**src/rtl/fetch_pkg.sv**
```systemverilog
// Shared types and constants for the instruction-fetch stage.
// Holds the FSM encoding, the IF/ID bundle and the hold-buffer entry.
package fetch_pkg;

    localparam logic [31:0] INSN_NOP = 32'h0000_0013;

    typedef enum logic [1:0] {
        IF_IDLE = 2'd0,
        IF_WAIT = 2'd1,
        IF_DROP = 2'd2
    } if_state_e;

    typedef struct packed {
        logic [31:0] pc;
        logic [31:0] insn;
    } hold_ent_t;

    typedef struct packed {
        logic [31:0] pc;
        logic [31:0] pcp4;
        logic [31:0] insn;
    } if_id_t;

    function automatic logic [31:0] pc_inc(input logic [31:0] pc);
        return pc + 32'd4;
    endfunction

endpackage

```
**src/rtl/fetch_hold_buf.sv**
```systemverilog
// One-entry word+pc buffer used to park a response during a stall.
// Ports: clk/rst, load/drain/clear controls, d in, full flag and q out.
module fetch_hold_buf
    import fetch_pkg::*;
(
    input  logic      clk,
    input  logic      rst,
    input  logic      load,
    input  logic      drain,
    input  logic      clear,
    input  hold_ent_t d,
    output logic      full,
    output hold_ent_t q
);

    logic      full_d, full_q;
    hold_ent_t ent_d, ent_q;

    always_comb begin
        full_d = full_q;
        ent_d  = ent_q;
        if (clear) begin
            full_d = 1'b0;
        end else if (load) begin
            full_d = 1'b1;
            ent_d  = d;
        end else if (drain) begin
            full_d = 1'b0;
        end
    end

    always_ff @(posedge clk) begin
        if (rst) begin
            full_q <= 1'b0;
            ent_q  <= '0;
        end else begin
            full_q <= full_d;
            ent_q  <= ent_d;
        end
    end

    assign full = full_q;
    assign q    = ent_q;

endmodule

```
**src/rtl/fetch.sv**
```systemverilog
// IF stage: owns the PC, single-outstanding imem requests, IF/ID register.
// Ports: clk/rst, keep/nop, branch redirect, imem req/resp, IF/ID outputs.
module fetch
    import fetch_pkg::*;
#(
    parameter logic [31:0] RESET_PC = 32'h0000_0000,
    parameter logic [31:0] NOP_INSN = INSN_NOP
) (
    input  logic        clk,
    input  logic        rst,
    input  logic        keep,
    input  logic        nop,
    input  logic        branch_taken,
    input  logic [31:0] branch_target,
    output logic        imem_req,
    output logic [31:0] imem_addr,
    input  logic        imem_valid,
    input  logic [31:0] imem_rdata,
    output logic [31:0] PC_pype0,
    output logic [31:0] PCp4_pype0,
    output logic [31:0] Instraction_pype
);

    if_state_e   state_d, state_q;
    logic [31:0] pc_d, pc_q;
    if_id_t      ifid_d, ifid_q;

    logic        accept;
    logic        keep_eff;
    logic        drain;
    logic        issue_ok;
    logic        issue;
    logic        hold_full;
    logic        hold_load;
    logic [31:0] acc_pc;
    hold_ent_t   hold_in, hold_q;

    // pc_q already points past the outstanding request while in WAIT
    assign acc_pc   = pc_q - 32'd4;
    assign accept   = (state_q == IF_WAIT) && imem_valid;
    assign keep_eff = keep && !nop && !branch_taken;
    assign drain    = hold_full && !branch_taken && !nop && !keep;

    // Only issue when the buffer ends the cycle empty, so a stall can
    // never meet a second response with nowhere to put it.
    assign issue_ok = !branch_taken && !keep_eff && (!hold_full || drain);
    assign issue    = !rst && issue_ok &&
                      ((state_q == IF_IDLE) || accept);

    assign hold_load = accept && keep_eff;
    assign hold_in   = '{pc: acc_pc, insn: imem_rdata};

    fetch_hold_buf u_hold (
        .clk   (clk),
        .rst   (rst),
        .load  (hold_load),
        .drain (drain),
        .clear (branch_taken),
        .d     (hold_in),
        .full  (hold_full),
        .q     (hold_q)
    );

    always_comb begin
        state_d = state_q;
        case (state_q)
            IF_IDLE: begin
                if (issue) state_d = IF_WAIT;
            end
            IF_WAIT: begin
                if (branch_taken) begin
                    state_d = imem_valid ? IF_IDLE : IF_DROP;
                end else if (imem_valid) begin
                    state_d = issue ? IF_WAIT : IF_IDLE;
                end
            end
            IF_DROP: begin
                if (imem_valid) state_d = IF_IDLE;
            end
            default: state_d = IF_IDLE;
        endcase
    end

    always_comb begin
        pc_d = pc_q;
        if (branch_taken) begin
            pc_d = branch_target & ~32'd3;
        end else if (issue) begin
            pc_d = pc_inc(pc_q);
        end
    end

    always_comb begin
        ifid_d = ifid_q;
        if (branch_taken || nop) begin
            ifid_d.insn = NOP_INSN;
        end else if (!keep) begin
            if (hold_full) begin
                ifid_d = '{pc:   hold_q.pc,
                           pcp4: pc_inc(hold_q.pc),
                           insn: hold_q.insn};
            end else if (accept) begin
                ifid_d = '{pc:   acc_pc,
                           pcp4: pc_inc(acc_pc),
                           insn: imem_rdata};
            end else begin
                ifid_d.insn = NOP_INSN;
            end
        end
    end

    always_ff @(posedge clk) begin
        if (rst) begin
            state_q <= IF_IDLE;
            pc_q    <= RESET_PC;
            ifid_q  <= '{pc: 32'd0, pcp4: 32'd0, insn: NOP_INSN};
        end else begin
            state_q <= state_d;
            pc_q    <= pc_d;
            ifid_q  <= ifid_d;
        end
    end

    assign imem_req         = issue;
    assign imem_addr        = issue ? pc_q : 32'd0;
    assign PC_pype0         = ifid_q.pc;
    assign PCp4_pype0       = ifid_q.pcp4;
    assign Instraction_pype = ifid_q.insn;

endmodule

```
**config.mk**
```make
export PLATFORM = asap7
export DESIGN_NAME = fetch
export DESIGN_NICKNAME = d
export VERILOG_FILES = /design/src/rtl/fetch_pkg.sv /design/src/rtl/fetch_hold_buf.sv /design/src/rtl/fetch.sv
export SDC_FILE = /design/constraint.sdc
export NUM_CORES = 1
export LEC_CHECK = 0
export ABC_CLOCK_PERIOD_IN_PS = 390
export CAP_MARGIN = 30
export CORE_MARGIN = 2
export CORE_UTILIZATION = 55
export CORNER = TC
export DETAILED_ROUTE_END_ITERATION = 8
export DONT_BUFFER_PORTS = 1
export GPL_TIMING_DRIVEN = 1
export MAX_ROUTING_LAYER = M5
export PLACE_DENSITY = 0.76
export SLEW_MARGIN = 10
export SYNTH_ARGS = -nofsm -noshare
export SYNTH_HDL_FRONTEND = slang
export SYNTH_HIERARCHICAL = 1
export SYNTH_MINIMUM_KEEP_SIZE = 0
export SYNTH_SLANG_ARGS = --single-unit
```
**constraint.sdc**
```tcl
# times in ps, capacitances in fF
create_clock -name clk -period 390 [get_ports clk]
set_input_delay 58.5 -clock clk [delete_from_list [all_inputs] [get_ports clk]]
set_output_delay 58.5 -clock clk [all_outputs]
set_load 5 [all_outputs]
```
Yosys cells after proc, flatten, opt, wreduce, memory -nomap -nowiden

Index checks and enable logic that the tools add are counted.

Reductions and logical operators: 29
Bitwise logic cells: 3
$add $sub $neg: 4
Eq/ne operators: 5
Mux-type cells: 15

Operators by type and width:

| operator                                                              | number |
|---|---|
| 32-bit 2-to-1 mux                                                     | 4 |
| 32-bit by 3-bit adder with 32-bit output (second input constant)      | 3 |
| 96-bit 2-to-1 mux                                                     | 1 |
| 64-bit 2-to-1 mux                                                     | 1 |
| 32-bit by 3-bit subtractor with 32-bit output (second input constant) | 1 |
| 1-bit logical AND                                                     | 11 |
| 2-bit 2-to-1 mux                                                      | 5 |
| 1-bit logical NOT                                                     | 6 |
| 2-bit one-hot mux with 3 select lines                                 | 1 |
| 3-bit AND reduction                                                   | 2 |
| 2-bit nonzero test                                                    | 3 |
| 2-bit != test (second input constant)                                 | 2 |
| 2-bit OR reduction                                                    | 2 |
| 1-bit logical OR                                                      | 3 |
| 1-bit 2-to-1 mux                                                      | 3 |
| 3-bit != test (second input constant)                                 | 1 |
| 1-bit inverter                                                        | 3 |
| 2-bit by 1-bit == test with 1-bit output (second input constant)      | 1 |
| 2-bit == test (second input constant)                                 | 1 |
| 2-bit logical NOT                                                     | 1 |
| 2-bit AND reduction                                                   | 1 |

Word-level logic and storage cells: 65
Register bits after elaboration: 195
Input bits: 70
Output and inout bits: 129

Longest topological paths before layout

Gate-level depths: netlist (run 1).

Depth in word-level cells: 12
Gate-level depth with buffers: 11
Depth with buffers taken out: 9

Cells and area by module

Netlist (run 1), hierarchy kept.

Modules (own cells, without submodules):

| module         | instances | seq. area each (um^2) | area an instance (um^2) | cells an instance |
|---|---|---|---|---|
| fetch          | 1         | 36.742                | 121.014                 | 1,017 |
| fetch_hold_buf | 1         | 18.954                | 37.791                  | 291 |

Worst setup path after synthesis (run 1)

Ideal clock, no wire load.

Kind: flip-flop to flip-flop
Start point: reg pc_q[3]
End point: reg pc_q[31]
Data required time: 369.6 ps
Arrival time: 420.9 ps
Stages on the path, launching flop included: 11
Setup time: 20.4 ps
Period minus slack after synthesis: 441.3 ps
Buffers on the path: 2
Slack: -51.3 ps
Cells stage by stage: DFFHQNx1 > BUFx6f > OR4x1 > OR5x1 > BUFx3 > OR4x1 > OR4x2 > OR3x1 > XNOR2x1 > OA211x2 > NOR2x2

Cells in the longest elaborated chain, start to end: 3

RTL lines:

| element                                  | line            | source |
|---|---|---|
| from (decl)                              | fetch.sv:25     | `logic [31:0] pc_d, pc_q;` |
| from (signal assigned)                   | fetch.sv:119    | `pc_q <= pc_d;` |
| 32-bit by 3-bit adder with 32-bit output | fetch_pkg.sv:25 | `return pc + 32'd4;` |
| 32-bit 2-to-1 mux                        | fetch.sv:88     | `end else if (issue) begin` |
| 32-bit 2-to-1 mux                        | fetch.sv:86     | `if (branch_taken) begin` |

No other way between the ends. The select of a mux whose other input is x is not followed.
A chain may end at the register's enable or synchronous reset.

Worst setup path in the final report (run 1)

Start point: reg pc_q[4]
End point: reg ifid_q, in the netlist PCp4_pype0[27]

Cells in the longest elaborated chain, start to end: 4

RTL lines:

| element                                       | line            | source |
|---|---|---|
| 32-bit by 3-bit subtractor with 32-bit output | fetch.sv:39     | `assign acc_pc = pc_q - 32'd4;` |
| net acc_pc[17]                                | fetch.sv:35     | `logic [31:0] acc_pc;` |
| 32-bit by 3-bit adder with 32-bit output      | fetch_pkg.sv:25 |  |
| 64-bit 2-to-1 mux                             | fetch.sv:102    | `end else if (accept) begin` |
| 96-bit 2-to-1 mux                             | fetch.sv:98     | `if (hold_full) begin` |
| to (signal assigned)                          | fetch.sv:116    | `ifid_q <= '{pc: 32'd0, pcp4: 32'd0, insn: NOP_INSN};` |
| to (signal assigned)                          | fetch.sv:120    | `ifid_q <= ifid_d;` |
| to (decl)                                     | fetch.sv:26     | `if_id_t ifid_d, ifid_q;` |

The timed path passes the listed nets, and every way through them passes these cells. The select of a mux whose other input is x is not followed.

==> metrics.md, run 1 <==
| Metric | Value |
|---|---|
| Total GRT Usage | 13.49% |
| Final-report hold violation count | 0 |
| Unique masters post-synth | 42 |
| Post-Syn Area | 158.8 µm² |
| Max clock buf depth | 2 |
| CTS clk-pin slew, worst paths | 21 ps |
| Int Pwr | 996.6 µW |
| Critical path class | register to register |
| Area delta synth->final | 14.40% |
| Maximum vdd drop | 3.447 mV |
| Crit share post-route | 105.6% |
| Initial DRC count | 407 |
| # diodes | 0 |
| Total negative slack | -415.5 ps |
| WHS | 2.139 ps |
| Largest net degree at the start of global routing | 108 |
| Most common cell after layout, fill and taps aside | INVx1 |
| Synth warn | 33 |
| CTS sink cnt | 191 |
| Net switching power | 376.1 µW |
| CTS tree | built |
| Flop pwr share | 43.9% |
| Synth Area per Inst | 0.1214 µm² |
| Clock power share | 38.5% |
| Data required, critical path | 469 ps |
| Global route overflow | 0 |
| Share of cells above drive strength 1 | 42.13% |
| Critical path fanouts, max | 8 |
| Final HPWL DP | 2627 µm |
| Hold WC Path Type | primary input to register |
| Vias in the first global route | 10750 |
| RSZ-0062 raised after global routing | yes |
| Routed wire length | 3932 µm |
| Wirelength per Cell | 2.552 µm |
| H-tree depth | 4 |
| Power Density | 7557 nW/µm² |
| Commonest non-fill, non-tap cells in the layout | 207 x INVx1, 187 x DFFHQNx1, 138 x OA211x2, 116 x BUFx3, 97 x OR3x1 |
| Worst skew pair latency | 89 ps |
| Core ar. | 282.9 µm² |
| Pre-antenna DRT Iters | 4 |
| Initial Utilization | 56.13% |
| Status | finished, violations left |
| Largest stage delay, worst path | 76 ps |
| Max Freq | 2.427 GHz |
| Static Leak | 0.1845 µW |
| Die width | 20.99 µm |
| Crit path DAT | 491 ps |
| Total die area | 440.7 µm² |
| Root Buffer | BUFx4 |
| Post-route DRC violation count | 0 |
| FF+latch count, synth | 191 |
| Worst-Margin Slew | 138.0 ps |
| Fraction of registers with async set/reset | 0% |
| Cells after synthesis | 1308 |
| Via count | 12330 |
| GP Congestion | 0.6482 |
| Buf+Inv Stages, Crit Path | 1 |
| Final net count | 1474 |
| Clock skew | 7.953 ps |
| I/O pin total | 199 |
| Antenna Nets Post-Route | 0 |
| Inst Count DP | 1435 |
| TritonCTS buffer count | 17 |
| Setup crit end kind | register |
| Port-buffer cells | 0 |
| Worst slew margin | 56.87% |
| First-pass GRT wire length | 5877 µm |
| Final setup violation count | 46 |
| Die Y | 20.99 µm |
| Period minus WS final | 412.0 ps |
| Crit-path cells | AND5x1 > BUFx3 > AND5x1 > XNOR2x2 > OA21x2 > AND4x2 > AND4x1 > XNOR2x2 > OA211x2 |
| Startpoint Class | register |
| Fin area | 181.7 µm² |
| PnR worst setup slack | -21.98 ps |
| Max_cap viols | 0 |
| Register area share after synthesis | 35.07% |
| Drt via density | 7.999 |
| Switching fraction of total power | 27.39% |
| Crit-path leading delay family | simple AND/OR/NAND/NOR gates |
| Combinational share of power | 17.6% |
| Post-synth top flop | DFFHQNx1 |
| Num rows | 62 |
| Final Max Slew Viols | 0 |
| Slowest cell on the critical path | DFFHQNx2 |
| Non-Filler Instances | 1541 |
| Area post-placement | 164.3 µm² |
| Failing checks | setup timing |
-- sequential cells by signal, indices dropped and copies added (netlist names) --
name and cells:
u_hold/q 64, PCp4_pype0 30, state_q 2, pc_q 30, PC_pype0 32, Instraction_pype 32
u_hold/full 1
-- tightest hold or removal path, cell delays in order --
cell and delay, ps:
NAND2x1 11, AND3x1 23, NOR2x1 9
-- synthesized netlist by cell type, drive strengths merged (7+ instances only) --
cell type    n  area, µm²
OA211      138      16.10
AND4        31      3.164
NAND3        7      1.123
NOR2        69      6.094
AO21        40      3.514
OR2         37      3.237
AND5         7     0.9914
AOI211      10      1.750
OR4          9     0.9331
OR5          7     0.8165
AO32        24      2.799
BUF        121      9.550
XNOR2       35      5.628
AND3        34      2.974
AOI21       26      3.033
INV        212      9.317
OAI21       10      1.166
AO221       35      5.103
NAND2       30      2.624
AND2        71      6.269
OR3         98      8.573
DFFHQN     191      55.70
AO22         8      1.050
OA21        41      4.184
-- power groups by stage --
stage | registers (µW) | logic (µW) | clock network (µW)
floorplan | 619 | 185 | 0
global placement | 624 | 214 | 0
detailed placement | 624 | 215 | 0
CTS | 603 | 236 | 531
global route | 603 | 251 | 548
finish | 602 | 242 | 528
-- final cells by class --
cell class	count	area [µm²]
well taps	124	3.616
fillers	1455	101.3
multi-input cells	783	86.75
flip-flops and latches	191	55.75
clock buffers	21	4.884
repair buffers	194	18.95
repair inverters	1	0.05832
inverters	212	9.419
tie cells	4	0.1750
clock inverters	11	2.056
-- worst paths after layout --
check	slack (ps)	cells after the start	end	startpoint
min	2	3	pc_q[27]$_SDFFE_PP0P_	branch_taken
max	-22	9	PCp4_pype0[27]$_SDFFE_PP0P_	pc_q[4]$_SDFFE_PP0P_
min reg2reg	62	1	PC_pype0[25]$_SDFFE_PP0P_	PC_pype0[25]$_SDFFE_PP0P_
max reg2reg	-22	9	PCp4_pype0[27]$_SDFFE_PP0P_	pc_q[4]$_SDFFE_PP0P_
-- cell families (layout without fill, tap and decap cells) --
| kind of cell | Yosys count | after routing | synth area share (%) |
|---|---|---|---|
| compound gates | 340 | 340 | 25.49 |
| other cells | 1 | 4 | 0.02754 |
| xor+xnor | 39 | 39 | 3.957 |
| flops | 191 | 191 | 35.07 |
| buf+inv | 333 | 439 | 11.88 |
| simple gates | 404 | 404 | 23.58 |
-- through the flow --
stage               setup WS, ps  utilization [%]  power [µW]
CTS                       -17.22            63.40        1370
floorplan                 -51.30                -       804.2
global placement          -22.64            58.06       837.4
finish                    -21.98            64.21        1373
detailed placement        -27.40            58.06       839.2
global route              -31.96            64.21        1402
-- per-layer routing --
| layer | wire length [µm] | track usage, % |
|---|---|---|
| M2 | 1522 | 25.13 |
| M3 | 1709 | 18.45 |
| M4 | 529 | 4.502 |
| M5 | 171 | 2.789 |
| M6 | 0 | - |
| M7 | 0 | - |
-- what timing repair did --
item                                   CTS  global route
resized for setup                       78            28
setup buffers                           16             9
cloned                                  10             0
endpoints found under the hold margin   39             7
setup endpoints to repair               61            58
pin swaps                               14            16
hold buffers                            34             5
Power figures use the tool's default switching activity.
==> run 2, diff against run 1 <==
Settings changed: CORE_UTILIZATION 55 to 30, PLACE_DENSITY 0.76 to unset.
==> run 2 against run 1 <==
Effect of this change: the run still ends with setup timing unresolved; routed wire length up 13%; sequential power increased by 0.7%; first-iteration DRC count shrank 14%; final area rose by 2.8%; core utilization is 28 points lower; critical endpoint is now pc_q[31]$_SDFFE_PP0P_; highest routed layer unchanged.
==> metrics.md, run 2 (synthesis results as in run 1) <==
| Metric | Value |
|---|---|
| Non-Filler Instances | 1606 |
| Share of cells above drive strength 1 | 42.91% |
| Post-route DRC violation count | 0 |
| WHS Path Cells | 2 |
| Antenna Nets Post-Route | 0 |
| Period minus WS final | 406.6 ps |
| Pre-antenna DRT Iters | 4 |
| I/O pin total | 199 |
| Crit path DAT | 477 ps |
| PnR worst setup slack | -16.56 ps |
| CTS sink cnt | 191 |
| Area delta synth->final | 17.59% |
| Max Freq | 2.460 GHz |
| Fin area | 186.7 µm² |
| Startpoint Class | register |
| Status | finished, violations left |
| Port-buffer cells | 0 |
| Drt via density | 7.741 |
| Int Pwr | 1115 µW |
| Final net count | 1495 |
| Final setup violation count | 40 |
| Failing checks | setup timing |
| M2 Wirelength | 1894 µm |
| Power Density | 8113 nW/µm² |
| H-tree depth | 4 |
| Final Max Slew Viols | 0 |
| Worst-Margin Slew | 211.1 ps |
| Crit share post-route | 104.2% |
| Fillcell total | 2431 |
| Global route overflow | 0 |
| Largest net degree at the start of global routing | 108 |
| Post-Place Worst Slack | -22.75 ps |
| Max_cap viols | 0 |
| Hold WC Path Type | primary input to register |
| Worst skew pair latency | 87 ps |
| Commonest non-fill, non-tap cells in the layout | 206 x INVx1, 190 x DFFHQNx1, 138 x OA211x2, 123 x BUFx3, 97 x OR3x1 |
| Final core occ | 35.88% |
| M4 wire len | 541 µm |
| Initial DRC count | 352 |
| M3 wire length | 1831 µm |
| GP Congestion | 0.6081 |
| Worst R2R End | pc_q[31]$_SDFFE_PP0P_ |
| Routed wire length | 4456 µm |
| Flop pwr share | 40.0% |
| Final HPWL DP | 3101 µm |
| Total power | 1515 µW |
| Setup crit end kind | register |
| Via count | 12430 |
| Hold Path Origin | branch_taken |
| Maximum vdd drop | 3.187 mV |
| Worst slew margin | 34.04% |
| Most common cell after layout, fill and taps aside | INVx1 |
| RSZ-0062 raised after global routing | yes |
| First-pass GRT wire length | 6441 µm |
| CTS tree | built |
| Wirelength per Cell | 2.775 µm |
| Initial Utilization | 30.51% |
| R2r setup slk | -17 ps |
| Hold EP | pc_q[11]$_SDFFE_PP0P_ |
| Combinational share of power | 16.5% |
| Switching fraction of total power | 26.39% |
| Clock skew | 12.71 ps |
| R2r worst-path depth | 9 |
| # diodes | 0 |
| Total die area | 729.4 µm² |
| Final-report hold violation count | 0 |
| Static Leak | 0.1909 µW |
| Net switching power | 399.9 µW |
| Vias in the first global route | 10810 |
| R2r startpoint | pc_q[4]$_SDFFE_PP0P_ |
| Num rows | 84 |
| Data required, critical path | 461 ps |
| Inst Count DP | 1481 |
| Root Buffer | BUFx8 |
| CTS clk-pin slew, worst paths | 15 ps |
| Total GRT Usage | 9.248% |
| Max reg flops | 64 |
| Die Y | 27.01 µm |
| Critical path class | register to register |
| Clock power share | 43.5% |
| Area post-placement | 166.0 µm² |
| Critical path fanouts, max | 6 |
| Die width | 27.01 µm |
| Max clock buf depth | 2 |
| TritonCTS buffer count | 17 |
| Core ar. | 520.5 µm² |
[run 2: changes by cell type in the layout (fill, tap and decap cells not counted), moves of 4 or more]
cell	delta
NOR2x1	+4
AND3x1	-4
BUFx2	+13
BUFx4	-4
NOR2x2	-4
BUFx16f	+16
BUFx3	+7
BUFx10	-14
BUFx6f	+6
[run 2: worst max-delay path, cell delays in order, from the launching register on]
cell      delay, ps
DFFHQNx2         75
BUFx3            29
OR4x1            39
OR5x1            45
OR4x1            46
OR4x2            51
OR3x1            35
XNOR2x1          22
OA211x2          37
NOR2x2           10
[run 2: per-stage QoR]
step	TNS, ps	hold WS, ps
floorplan	-412.2	56.61
global placement	-188.3	58.17
detailed placement	-256.7	58.66
CTS	-97.17	0.8146
global route	-671.6	1.030
finish	-257.1	5.104
[run 2: repair_timing]
item                                    in CTS  in global routing
hold buffers                                50                  3
setup buffers                               18                 17
hold endpoints to repair                    36                  3
endpoints found under the setup margin      53                 59
pin swaps                                    7                 12
resized for setup                           39                 58
cloned                                       2                  3
[run 2: per-layer routing]
layer  vias to the layer above  share of wire [%]  track usage [%]
M4                         135                 12            3.672
M2                        6757                 43            17.12
M5                           0                4.2            2.361
M3                         823                 41            11.94
M1                        4717                  -                -
M6                           0                  0                -
M7                           -                  0                -
[run 2: cell type report]
cell class	instances	area, µm²	area share [%]
flip-flops and latches	191	55.71	29.83
repair buffers	215	20.56	11.01
repair inverters	1	0.1021	0.05465
multi-input cells	783	86.91	46.54
tie cells	4	0.1750	0.09369
clock inverters	8	1.910	1.023
clock buffers	24	7.028	3.763
well taps	168	4.899	2.623
inverters	212	9.448	5.059
[run 2: worst max path at each step]
stage,start,endpoint,slack [ps],depth (start not counted)
after floorplan,pc_q[3]$_SDFFE_PP0P_,pc_q[31]$_SDFFE_PP0P_,-51,10
after global placement,pc_q[2]$_SDFFE_PP0P_,PCp4_pype0[25]$_SDFFE_PP0P_,-19,10
after detailed placement,pc_q[4]$_SDFFE_PP0P_,PCp4_pype0[25]$_SDFFE_PP0P_,-23,9
after CTS,pc_q[4]$_SDFFE_PP0P_,pc_q[30]$_SDFFE_PP0P_,-12,10
after global routing,pc_q[2]$_SDFFE_PP0P_,PCp4_pype0[16]$_SDFFE_PP0P_,-23,11
final,pc_q[4]$_SDFFE_PP0P_,pc_q[31]$_SDFFE_PP0P_,-17,9
[run 2: power by group through the flow]
stage / clock network (µW) / registers, µW / logic, µW
3_5_place_dp: 0 / 623 / 222
5_1_grt: 687 / 605 / 259
6_report: 660 / 606 / 249
4_1_cts: 667 / 605 / 238
2_1_floorplan: 0 / 619 / 185
3_3_place_gp: 0 / 623 / 221
